**src/rtl/pipe_core_bridge_pkg.sv**
```systemverilog
// Shared types and constants for the pipe/core bridge: FSM states, host word
// width and the layout of the optional status byte in the top result word.
package pipe_core_bridge_pkg;

  typedef enum logic {
    IDLE = 1'b0,
    RUN  = 1'b1
  } state_t;

  localparam int WORD_W = 32;

  // Fill counter is wide enough to hold 16 and to supply the 4-bit status nibble.
  localparam int FILL_W = 5;

  // Status byte position within the top result word: {err, busy, 2'b0, fill[3:0]}.
  localparam int STAT_LSB      = 24;
  localparam int STAT_W        = 8;
  localparam int STAT_ERR_BIT  = 7;
  localparam int STAT_BUSY_BIT = 6;
  localparam int STAT_FILL_W   = 4;

endpackage

```
**src/rtl/pipe_word_unpacker.sv**
```systemverilog
// Result latch and pipe-out read sequencer: captures the core result on latch
// and serves it one 32-bit word per read, top word first, wrapping.
module pipe_word_unpacker
  import pipe_core_bridge_pkg::*;
#(
  parameter int NOUT = 4
) (
  input  logic                   clk,
  input  logic                   rst,
  input  logic                   latch,
  input  logic [NOUT*WORD_W-1:0] result_in,
  input  logic                   rd,
  output logic [WORD_W-1:0]      data
);

  localparam int RD_IW = (NOUT > 1) ? $clog2(NOUT) : 1;
  localparam logic [RD_IW-1:0] RD_TOP = RD_IW'(NOUT - 1);

  logic [NOUT*WORD_W-1:0] result;
  logic [RD_IW-1:0]       rd_idx;

  always_ff @(posedge clk) begin
    if (rst) begin
      result <= '0;
      rd_idx <= RD_TOP;
      data   <= '0;
    end else begin
      if (rd) begin
        data   <= result[int'(rd_idx)*WORD_W +: WORD_W];
        rd_idx <= (rd_idx == '0) ? RD_TOP : rd_idx - 1'b1;
      end
      // A new result restarts the read sequence at the top word.
      if (latch) begin
        result <= result_in;
        rd_idx <= RD_TOP;
      end
    end
  end

endmodule

```
**src/rtl/pipe_core_bridge.sv**
```systemverilog
// Host pipe to compute-core bridge: packs pipe-in words into core_din, runs the
// core, and unpacks its result to pipe-out. Option: PIPE_CORE_BRIDGE_STATUS_EN.
module pipe_core_bridge
  import pipe_core_bridge_pkg::*;
#(
  parameter int NIN   = 4,
  parameter int NOUT  = 4,
  parameter int RES_W = 16
) (
  input  logic                  okClk,
  input  logic                  rst,
  input  logic [31:0]           pipe_in_data,
  input  logic                  pipe_in_valid,
  input  logic                  pipe_out_read,
  output logic [31:0]           pipe_out_data,
  input  logic                  start_trig,
  output logic                  done_trig,
  output logic                  busy,
  output logic                  err,
  output logic                  core_start,
  output logic [NIN*32-1:0]     core_din,
  input  logic                  core_done,
  input  logic [RES_W-1:0]      core_dout
);

  localparam int IN_IW    = (NIN > 1) ? $clog2(NIN) : 1;
  localparam int RES_BITS = NOUT * WORD_W;
  localparam logic [IN_IW-1:0]  WR_TOP    = IN_IW'(NIN - 1);
  localparam logic [FILL_W-1:0] FILL_FULL = FILL_W'(NIN);

  state_t                 state;
  logic [IN_IW-1:0]       wr_idx;
  logic [FILL_W-1:0]      fill;
  logic                   start_ok;
  logic                   done_ok;
  logic [RES_BITS-1:0]    result_next;

  // Start is judged on the fill count before any coincident write lands.
  assign start_ok = start_trig && (state == IDLE) && (fill == FILL_FULL);
  assign done_ok  = core_done && (state == RUN);

  always_ff @(posedge okClk) begin
    if (rst) begin
      state      <= IDLE;
      core_din   <= '0;
      wr_idx     <= WR_TOP;
      fill       <= '0;
      core_start <= 1'b0;
      done_trig  <= 1'b0;
      err        <= 1'b0;
      busy       <= 1'b0;
    end else begin
      core_start <= start_ok;
      done_trig  <= done_ok;
      case (state)
        IDLE: begin
          if (pipe_in_valid) begin
            core_din[int'(wr_idx)*WORD_W +: WORD_W] <= pipe_in_data;
            wr_idx <= (wr_idx == '0) ? WR_TOP : wr_idx - 1'b1;
            if (fill != FILL_FULL) fill <= fill + 1'b1;
          end
          if (start_trig) begin
            if (start_ok) begin
              state <= RUN;
              busy  <= 1'b1;
            end else begin
              err <= 1'b1;
            end
          end
        end
        RUN: begin
          if (pipe_in_valid || start_trig) err <= 1'b1;
          if (core_done) begin
            state  <= IDLE;
            busy   <= 1'b0;
            fill   <= '0;
            wr_idx <= WR_TOP;
          end
        end
        default: state <= IDLE;
      endcase
    end
  end

`ifdef PIPE_CORE_BRIDGE_STATUS_EN
  localparam int KEEP_W = (RES_W < RES_BITS - STAT_W) ? RES_W : RES_BITS - STAT_W;

  always_comb begin
    result_next = '0;
    result_next[KEEP_W-1:0] = core_dout[KEEP_W-1:0];
    result_next[RES_BITS-WORD_W+STAT_LSB+STAT_ERR_BIT]  = err;
    result_next[RES_BITS-WORD_W+STAT_LSB+STAT_BUSY_BIT] = busy;
    result_next[RES_BITS-WORD_W+STAT_LSB +: STAT_FILL_W] = fill[STAT_FILL_W-1:0];
  end
`else
  always_comb begin
    result_next = '0;
    result_next[RES_W-1:0] = core_dout;
  end
`endif

  pipe_word_unpacker #(
    .NOUT(NOUT)
  ) u_unpacker (
    .clk       (okClk),
    .rst       (rst),
    .latch     (done_ok),
    .result_in (result_next),
    .rd        (pipe_out_read),
    .data      (pipe_out_data)
  );

endmodule

```
**config.mk**
```make
export PLATFORM = asap7
export DESIGN_NAME = pipe_core_bridge
export DESIGN_NICKNAME = d
export VERILOG_FILES = /design/src/rtl/pipe_core_bridge_pkg.sv /design/src/rtl/pipe_word_unpacker.sv /design/src/rtl/pipe_core_bridge.sv
export SDC_FILE = /design/constraint.sdc
export NUM_CORES = 1
export LEC_CHECK = 0
export ABC_AREA = 1
export BUFFER_PORTS_ARGS = -buffer_cell BUFx4_ASAP7_75t_R
export CORE_MARGIN = 1.2
export CORE_UTILIZATION = 45
export CORNER = BC
export CTS_CLUSTER_SIZE = 12
export DETAILED_ROUTE_END_ITERATION = 6
export GPL_ROUTABILITY_DRIVEN = 1
export PLACE_DENSITY = 0.8
export RECOVER_POWER = 50
export SLEW_MARGIN = 0
export SYNTH_ARGS = -nofsm -noshare
export SYNTH_HDL_FRONTEND = slang
export SYNTH_SLANG_ARGS = --single-unit
```
**constraint.sdc**
```tcl
# times in ps, capacitances in fF
create_clock -name okClk -period 167 [get_ports okClk]
set_input_delay 25.05 -clock okClk [delete_from_list [all_inputs] [get_ports okClk]]
set_output_delay 25.05 -clock okClk [all_outputs]
set_load 2 [all_outputs]
```
# After elaboration in Yosys (flattened, before gate mapping)
# Cells that the tools add are included.
# W data, S select, Z words.
dict set report op_classes {
  addsub 4
  n_eq_ne 9
  shift 3
  muxes 22
  bitwise_logic 1
  reduce_logical 12
}
# operator count
set ops {}
lappend ops {{$bwmux W128} 1}
lappend ops {{$shift A32 B33 Y128 const A} 1}
lappend ops {{$shiftx A128 B8 Y32} 1}
lappend ops {{$shiftx A32 B33 Y128} 1}
lappend ops {{$neg A7 Y33} 1}
lappend ops {{$mux W5} 3}
lappend ops {{$ne A2 B2 Y1 const B} 5}
lappend ops {{$pmux W5 S2} 1}
lappend ops {{$mux W1} 9}
lappend ops {{$reduce_and A3 Y1} 3}
lappend ops {{$mux W2} 4}
lappend ops {{$pmux W1 S2} 3}
lappend ops {{$add A5 B1 Y5 const B} 1}
lappend ops {{$eq A5 B3 Y1 const B} 1}
lappend ops {{$ne A5 B3 Y1 const B} 1}
lappend ops {{$logic_not A2 Y1} 2}
lappend ops {{$ne A2 B1 Y1 const B} 2}
lappend ops {{$pmux W2 S2} 1}
lappend ops {{$reduce_and A2 Y1} 2}
lappend ops {{$sub A2 B1 Y2 const B} 2}
lappend ops {{$logic_and A1 B1 Y1} 3}
lappend ops {{$reduce_or A2 Y1} 1}
lappend ops {{$logic_or A1 B1 Y1} 1}
lappend ops {{$not A1 Y1} 1}
dict set report word_totals {
  register_bits 190
  input_bits 54
  out_inout_bits 164
  wordCells 62
}

# Longest topological paths before layout
# Gate-level depths: netlist (run 1).
dict set report depth {
  ltp_word 6
  depth_mapped 7
  mapped_depth_nobuf 7
}

# Hierarchy
# A second synthesis (run 1) with hierarchy kept.
dict set report hier_totals {
  hier_cells 1393
  hier_area_um2 196.407
}
# module instances cells_each area_each_um2 seq_area_each_um2
set modules_own_cells {}
lappend modules_own_cells {pipe_word_unpacker 1 759 108.344 47.239}
lappend modules_own_cells {pipe_core_bridge 1 634 88.063 40.824}

# Worst setup path after synthesis (run 1)
# Ideal clock, no wire load.
dict set report synth_path {
  path_kind {register to register}
  startpoint {register state}
  endpoint {register core_din[32]}
  setup_ps 15.0
  t_arrival_ps 154.5
  t_required_ps 152.0
  slack_ps -2.6
  stages_incl_launch_ff 7
  path_buffers 2
  synth_period_minus_slack_ps 169.6
  path_cell_list {DFFHQNx1 NAND2x2 OR3x1 BUFx6f BUFx6f AOI21x1 OA21x2}
}
dict set report synth_between {
  elab_chain_cells 2
}
# item line
set synth_lines {}
lappend synth_lines {{start, declared} pipe_core_bridge.sv:31} ;# state_t state;
lappend synth_lines {{start signal, assigned} pipe_core_bridge.sv:44} ;# state <= IDLE;
lappend synth_lines {{start signal, assigned} pipe_core_bridge.sv:64} ;# state <= RUN;
lappend synth_lines {{start signal, assigned} pipe_core_bridge.sv:74} ;# state <= IDLE;
lappend synth_lines {{$not A1 Y1 (no source line)} --}
lappend synth_lines {{$reduce_and A2 Y1 (no source line)} --}
lappend synth_lines {{end signal, assigned by index} pipe_core_bridge.sv:58} ;# core_din[int'(wr_idx)*WORD_W +: WORD_W] <= pipe_in_data;
lappend synth_lines {{end, declared} pipe_core_bridge.sv:21} ;# output logic [NIN*32-1:0] core_din,
# No other way between the ends.
# A chain may end at the register's enable or synchronous reset.

# Worst setup path after layout (run 1)
dict set report layout_path {
  startpoint {register state}
  endpoint {register core_din[97]}
}
# Same word-level chain as after synthesis.

==> flow_summary.ini, run 1 <==
[run_status]
outcome = completed

[routing]
routed_wl_microns = 2420
drtAntennaViolNets = 0
wl_m2_microns = 911
drc = 0
wl_m3_microns = 1130
wl_m4_microns = 282
num_vias = 7824
drt-initial-drc-count = 134
dr.pass1.iters = 4
viasPerCell = 6.29
wl_per_cell_microns = 1.94

[floorplan]
fp.dieH_microns = 17.8
rows = 56
num_io_pins = 218
fp.dieW_microns = 17.8
die-area_sq_um = 317
core-area_sq_um = 232
initial_core_util_pct = 46.0

[clocking]
cts_buffers = 17
h-tree-depth = 4
clk_pin_slew_ps = 14
clock_sinks = 174
cts_tree = built
ctsRootBufferMaster = BUFx4
clk_latency_ps = 62
ctsLongestPathBuffers = 2

[final_layout]
layout-drive-gt1-share_pct = 41.9
stdcell_count = 1244
synthToLayoutAreaGrowth_pct = 37.6
layout.nets = 1173
fill_cells = 1035
antenna_cells = 0

[timing]
rsz0062_at_grt = yes
period_share_pct = 99.7
clock.fmax_mhz = 6010
worst_pin_slew_ps = 73.0
maxSlewHeadroom_pct = 77.2
finalMaxSlewViolations = 0
finalHoldViolations = 0
clock_skew_ps = 3.55
period_needed_ps = 166
fin_tns_setup_ps = 0
setup_viol = 0

[grt]
grt.total_usage_pct = 9.29
grt_max_degree = 40
grt_pass1_vias = 7508
grt_overflow = 0
grt_pass1_wl_microns = 3870

[yosys]
yosys-top-cells-count = DFFHQNx1, INVx1, NOR2x1
synth_top_area_share_pct = 47.6
synth.area.top_cells = DFFHQNx1, AOI211x1, INVx1
syn_area_per_cell_sq_um = 0.138
synthesis.area_sq_um = 107
netlist_instances = 775
yosysMostFrequentCell = DFFHQNx1
synthArstFlopShare_pct = 0
yosys_warnings = 1
synth_cell_types = 24
synth.largest_area_cell = DFFHQNx1
yosysSeqAreaShare_pct = 47.6
synth_seq_cells = 174
synthFlopType = DFFHQNx1

[job]
maxCapViolCount = 0

[worst_setup_path]
cp_max_fo = 24
r2r_setup_slack_ps = 0.6
start_kind = flop
endpoint_kind = flop
required_ps = 227
r2r_cells = 6
cp_data_arrival_time_ps = 226
timing.rr.end = core_din[97]
worstSetupPathType = reg -> reg
reg2reg_from = state

[worst_hold_path]
worstHoldStart = pipe_in_valid
hp-class = in -> reg
worstHoldEndpoint = wr_idx[0]
hold_depth = 4

[power]
power_density_mw_per_mm2 = 27400
vdd_drop_max_v = 0.0104
leakage_nw = 88.0

[place]
gp_congestion = 0.523
dpl.cell_count = 1071
hpwl_microns = 1650
io_buffers = 201
flip-flops by register name (all words and copies together) (netlist names):
| register | flops |
|---|---|
| core_start | 1 |
| u_unpacker.rd_idx | 2 |
| err | 1 |
| wr_idx | 2 |
| u_unpacker.data | 16 |
| fill | 5 |
| u_unpacker.result | 16 |
| state | 1 |
| core_din | 128 |
| done_trig | 1 |
| busy | 1 |
metal layers:
layer / vias up / track usage, % / share of wire, %
M7: - / 0 / 0
M6: 0 / 0 / 0
M5: 0 / 2.61 / 3.9
M4: 126 / 4.73 / 12
M3: 489 / 18.0 / 47
M2: 4094 / 20.3 / 38
M1: 3115 / - / -
final cells by class:
class | instances | area [sq um] | share of cell area [%]
well taps | 112 | 3.27 | 2.23
clock buffers | 27 | 6.08 | 4.14
inverters | 176 | 7.79 | 5.31
repair buffers | 374 | 35.2 | 24.0
multi-input cells | 360 | 42.2 | 28.8
tie cells | 16 | 0.700 | 0.477
clock inverters | 5 | 0.744 | 0.507
flip-flops and latches | 174 | 50.8 | 34.6
power by group:
part	switching, W	leakage, nW	internal (W)
combinational	0.000289	53.2	0.000315
sequential	0.0000527	28.4	0.00168
clock	0.000637	6.33	0.00106
total	0.000979	88.0	0.00305
critical path, cell delays in order (launching register included):
cell      delay, ps
DFFHQNx2         49
BUFx6f           19
AND2x4           16
NAND2x2          11
BUFx6f           19
NAND2x1           9
OA211x2          27
placed cells by master (no fill, tap or decap), types with 3 or more instances in the layout:
cell type / Yosys / routed
BUFx12: 0 / 3
OAI21x1: 38 / 38
OR3x2: 0 / 3
BUFx2: 37 / 136
NAND2x2: 3 / 3
OA21x2: 3 / 3
AND2x2: 20 / 20
BUFx4: 0 / 202
BUFx10: 0 / 18
NOR2x1: 76 / 75
INVx3: 1 / 3
AOI21x1: 39 / 39
AOI211x1: 64 / 64
NAND2x1: 40 / 40
OA211x2: 32 / 32
DFFHQNx1: 174 / 173
INVx1: 172 / 172
BUFx6f: 11 / 16
AO21x1: 4 / 4
AO22x1: 32 / 32
INVx6: 0 / 3
TIELOx1: 1 / 16
BUFx24: 0 / 5
BUFx3: 6 / 20
logic make-up (layout without fill, tap and decap cells):
group                  Yosys count  count (layout)  share of synthesized area, %
AO/OA/AOI/OAI                  212             212                          27.0
AND/OR/NAND/NOR                148             148                          12.5
flip-flops                     174             174                          47.6
other                            1              16                        0.0410
buffers and inverters          240             582                          12.9
stage by stage:
stage	cell area, sq um	setup slack, ps	total power (W)	utilization [%]	hold WS [ps]
after floorplan	107	3.87	0.00209	-	27.7
after global placement	129	1.18	0.00230	55.7	36.0
after detailed placement	129	-1.26	0.00230	55.7	36.2
after CTS	146	0.112	0.00403	62.8	0.0529
after global routing	147	-2.75	0.00412	63.3	0.0393
final	147	0.560	0.00403	63.3	1.81
how the worst max path moves through the flow:
stage / slack, ps / startpoint / endpoint / depth (start not counted)
floorplan: 4 / state / core_din[32] / 6
global placement: 1 / state / wr_idx[1] / 7
detailed placement: -1 / state / wr_idx[1] / 7
CTS: 0.1 / state / core_din[35] / 5
global route: -3 / state / core_din[104] / 6
finish: 0.6 / state / core_din[97] / 6
what timing repair did:
action / CTS / global route
resized for setup: 2 / 2
pin swaps: 1 / 1
hold buffers: 131 / 3
endpoints found under the setup margin: 11 / 75
hold endpoints to repair: 151 / 3
setup buffers: 0 / 7
No activity file was read; power rests on OpenSTA's default activity.
==> run 2: changes to the inputs <==
--- a/config.mk
+++ b/config.mk
@@ -6,7 +6,7 @@
 export NUM_CORES = 1
 export LEC_CHECK = 0
 export ABC_AREA = 1
-export BUFFER_PORTS_ARGS = -buffer_cell BUFx4_ASAP7_75t_R
+export BUFFER_PORTS_ARGS = -buffer_cell BUFx2_ASAP7_75t_R
 export CORE_MARGIN = 1.2
 export CORE_UTILIZATION = 45
 export CORNER = BC
@@ -15,7 +15,6 @@
 export GPL_ROUTABILITY_DRIVEN = 1
 export PLACE_DENSITY = 0.8
 export RECOVER_POWER = 50
-export SLEW_MARGIN = 0
 export SYNTH_ARGS = -nofsm -noshare
 export SYNTH_HDL_FRONTEND = slang
 export SYNTH_SLANG_ARGS = --single-unit
==> run 2 against run 1 <==
Compared with the run above: global-route usage is 0.27 points lower; count of clock-buffer cells in the layout decreased by 1; flip-flop and latch count did not move; setup slack better by 1.3 ps; hold slack gained 3.0 ps; critical path depth is 1 lower; sequential share of layout area rose by 1.6 points; non-clock buffer count down 1.
==> flow_summary.ini, run 2 (synthesis gave the netlist of run 1 again) <==
[run_status]
outcome = completed

[worst_setup_path]
required_ps = 222
cp_data_arrival_time_ps = 220
slowest_delay_ps = 52
cp-startpoint = state
cp_top_family = flip-flops
worstSetupPathType = reg -> reg
cp_max_fo = 14
endpoint_kind = flop
crit_chain = NAND2x2, OR3x2, BUFx3, AOI21x1, OA21x2
worstSetupEndpoint = core_din[15]
slowest_stage = DFFHQNx2
reg2reg_from = state
cp_num_cells = 5
start_kind = flop
timing.rr.end = core_din[15]
r2r_cells = 5
critPathBufInv = 1
r2r_setup_slack_ps = 2

[final_layout]
top_regs = core_din: 128 flops, u_unpacker.data: 16 flops, u_unpacker.result: 16 flops
top_register = core_din
stdcell_count = 1243
layout.nets = 1172
layout-drive-gt1-share_pct = 41.7
layout_common_cells = BUFx2, INVx1, DFFHQNx1, NOR2x1, AOI211x1
largest_reg_flops = 128
antenna_cells = 0
fin_area_sq_um = 140
synthToLayoutAreaGrowth_pct = 31.6
fill_cells = 1025
final_common_cell = BUFx2

[clocking]
clk_latency_ps = 62
h-tree-depth = 4
ctsRootBufferMaster = BUFx4
cts_buffers = 17
ctsLongestPathBuffers = 2
clock_sinks = 174
clk_pin_slew_ps = 16
cts_tree = built

[floorplan]
die-area_sq_um = 317
fp.dieW_microns = 17.8
rows = 56
num_io_pins = 218
initial_core_util_pct = 46.0
core-area_sq_um = 232
fp.dieH_microns = 17.8

[timing]
finalMaxSlewViolations = 0
maxSlewHeadroom_pct = 80.8
clock.fmax_mhz = 6050
worst_pin_slew_ps = 61.5
period_share_pct = 98.9
holdWs_ps = 4.78
finalHoldViolations = 0
clock_skew_ps = 3.08
period_needed_ps = 165
setup_viol = 0
rsz0062_at_grt = yes

[worst_hold_path]
hp-class = in -> reg
hold_depth = 5

[routing]
viasPerCell = 6.34
wl_m4_microns = 272
num_vias = 7884
wl_m3_microns = 1110
dr.pass1.iters = 4
drtAntennaViolNets = 0
routed_wl_microns = 2390
wl_m2_microns = 904
drt-initial-drc-count = 77
wl_per_cell_microns = 1.92
drc = 0

[grt]
use_m4_pct = 4.25
grt_pass1_wl_microns = 3770
grt.total_usage_pct = 9.03
grt_max_degree = 32
m2_usage_pct = 20.0
gr-max-usage-layer = M2
use_m3_pct = 17.4
grt_pass1_vias = 7450
grt_overflow = 0

[place]
postPlaceCellArea_sq_um = 123
dpl.cell_count = 1074
io_buffers = 201
gp_congestion = 0.530
hpwl_microns = 1640

[job]
maxCapViolCount = 0

[power]
leakage_nw = 81.3
power_density_mw_per_mm2 = 28100
vdd_drop_max_v = 0.00987
[run 2: cell count changes in the layout (fill, tap and decap cells not counted)]
cell	before	now
BUFx4	202	1
BUFx3	20	24
BUFx4f	1	2
INVx1	172	173
BUFx24	5	4
BUFx12f	0	1
BUFx2	136	331
BUFx10	18	17
CKINVDCx5p33	1	0
INVx6	3	2
INVx5	0	2
[run 2: per-stage QoR]
stage               power (W)  TNS [ps]  worst slack (ps)  util (%)
floorplan             0.00209         0              3.87         -
global placement      0.00224         0              2.07      53.2
detailed placement    0.00224   -0.0212           -0.0212      53.2
CTS                   0.00395         0              2.66      60.1
global route          0.00403     -57.1             -4.86      60.5
finish                0.00394         0              1.81      60.5
[run 2: worst register-to-register path, delay by kind of cell (launching register included)]
| family | cells | stage delay [ps] |
|---|---|---|
| DFF | 1 | 52 |
| and+or+nand+nor | 2 | 44 |
| AOI/OAI and AO/OA | 2 | 35 |
| buffers and inverters | 1 | 27 |
[run 2: how the worst min path moves through the flow]
stage	end	start
2_1_floorplan	core_din[44]	pipe_in_data[12]
3_3_place_gp	core_din[25]	core_din[25]
3_5_place_dp	core_din[25]	core_din[25]
4_1_cts	u_unpacker.result[10]	core_dout[10]
5_1_grt	core_din[31]	pipe_in_data[31]
6_report	core_din[60]	pipe_in_data[28]
[run 2: layout make-up]
class | instances | area [sq um] | area share (%)
sequential | 174 | 50.8 | 36.2
multi-input combinational | 360 | 42.2 | 30.1
timing repair buffer | 373 | 29.1 | 20.7
inverter | 176 | 7.76 | 5.53
clock buffer | 26 | 6.01 | 4.28
tap | 112 | 3.27 | 2.33
tie | 16 | 0.700 | 0.499
clock inverter | 6 | 0.583 | 0.416
[run 2: power breakdown]
group / internal [W] / total, W / leakage [nW] / switching, W
clock: 0.00105 / 0.00168 / 6.31 / 0.000632
combinational: 0.000247 / 0.000531 / 46.6 / 0.000284
sequential: 0.00168 / 0.00173 / 28.4 / 0.0000534
total: 0.00297 / 0.00394 / 81.3 / 0.000969
[run 2: metal layers]
layer | share of wire, % | vias up
M1 | - | 3113
M2 | 38 | 4138
M3 | 47 | 509
M4 | 11 | 124
M5 | 4.1 | 0
M6 | 0 | 0
M7 | 0 | -
[run 2: what timing repair did]
item	4_1_cts	5_1_grt
setup endpoints to repair	29	51
setup buffers	1	9
hold buffers	126	1
pin swaps	0	4
endpoints found under the hold margin	153	1
resized for setup	0	4
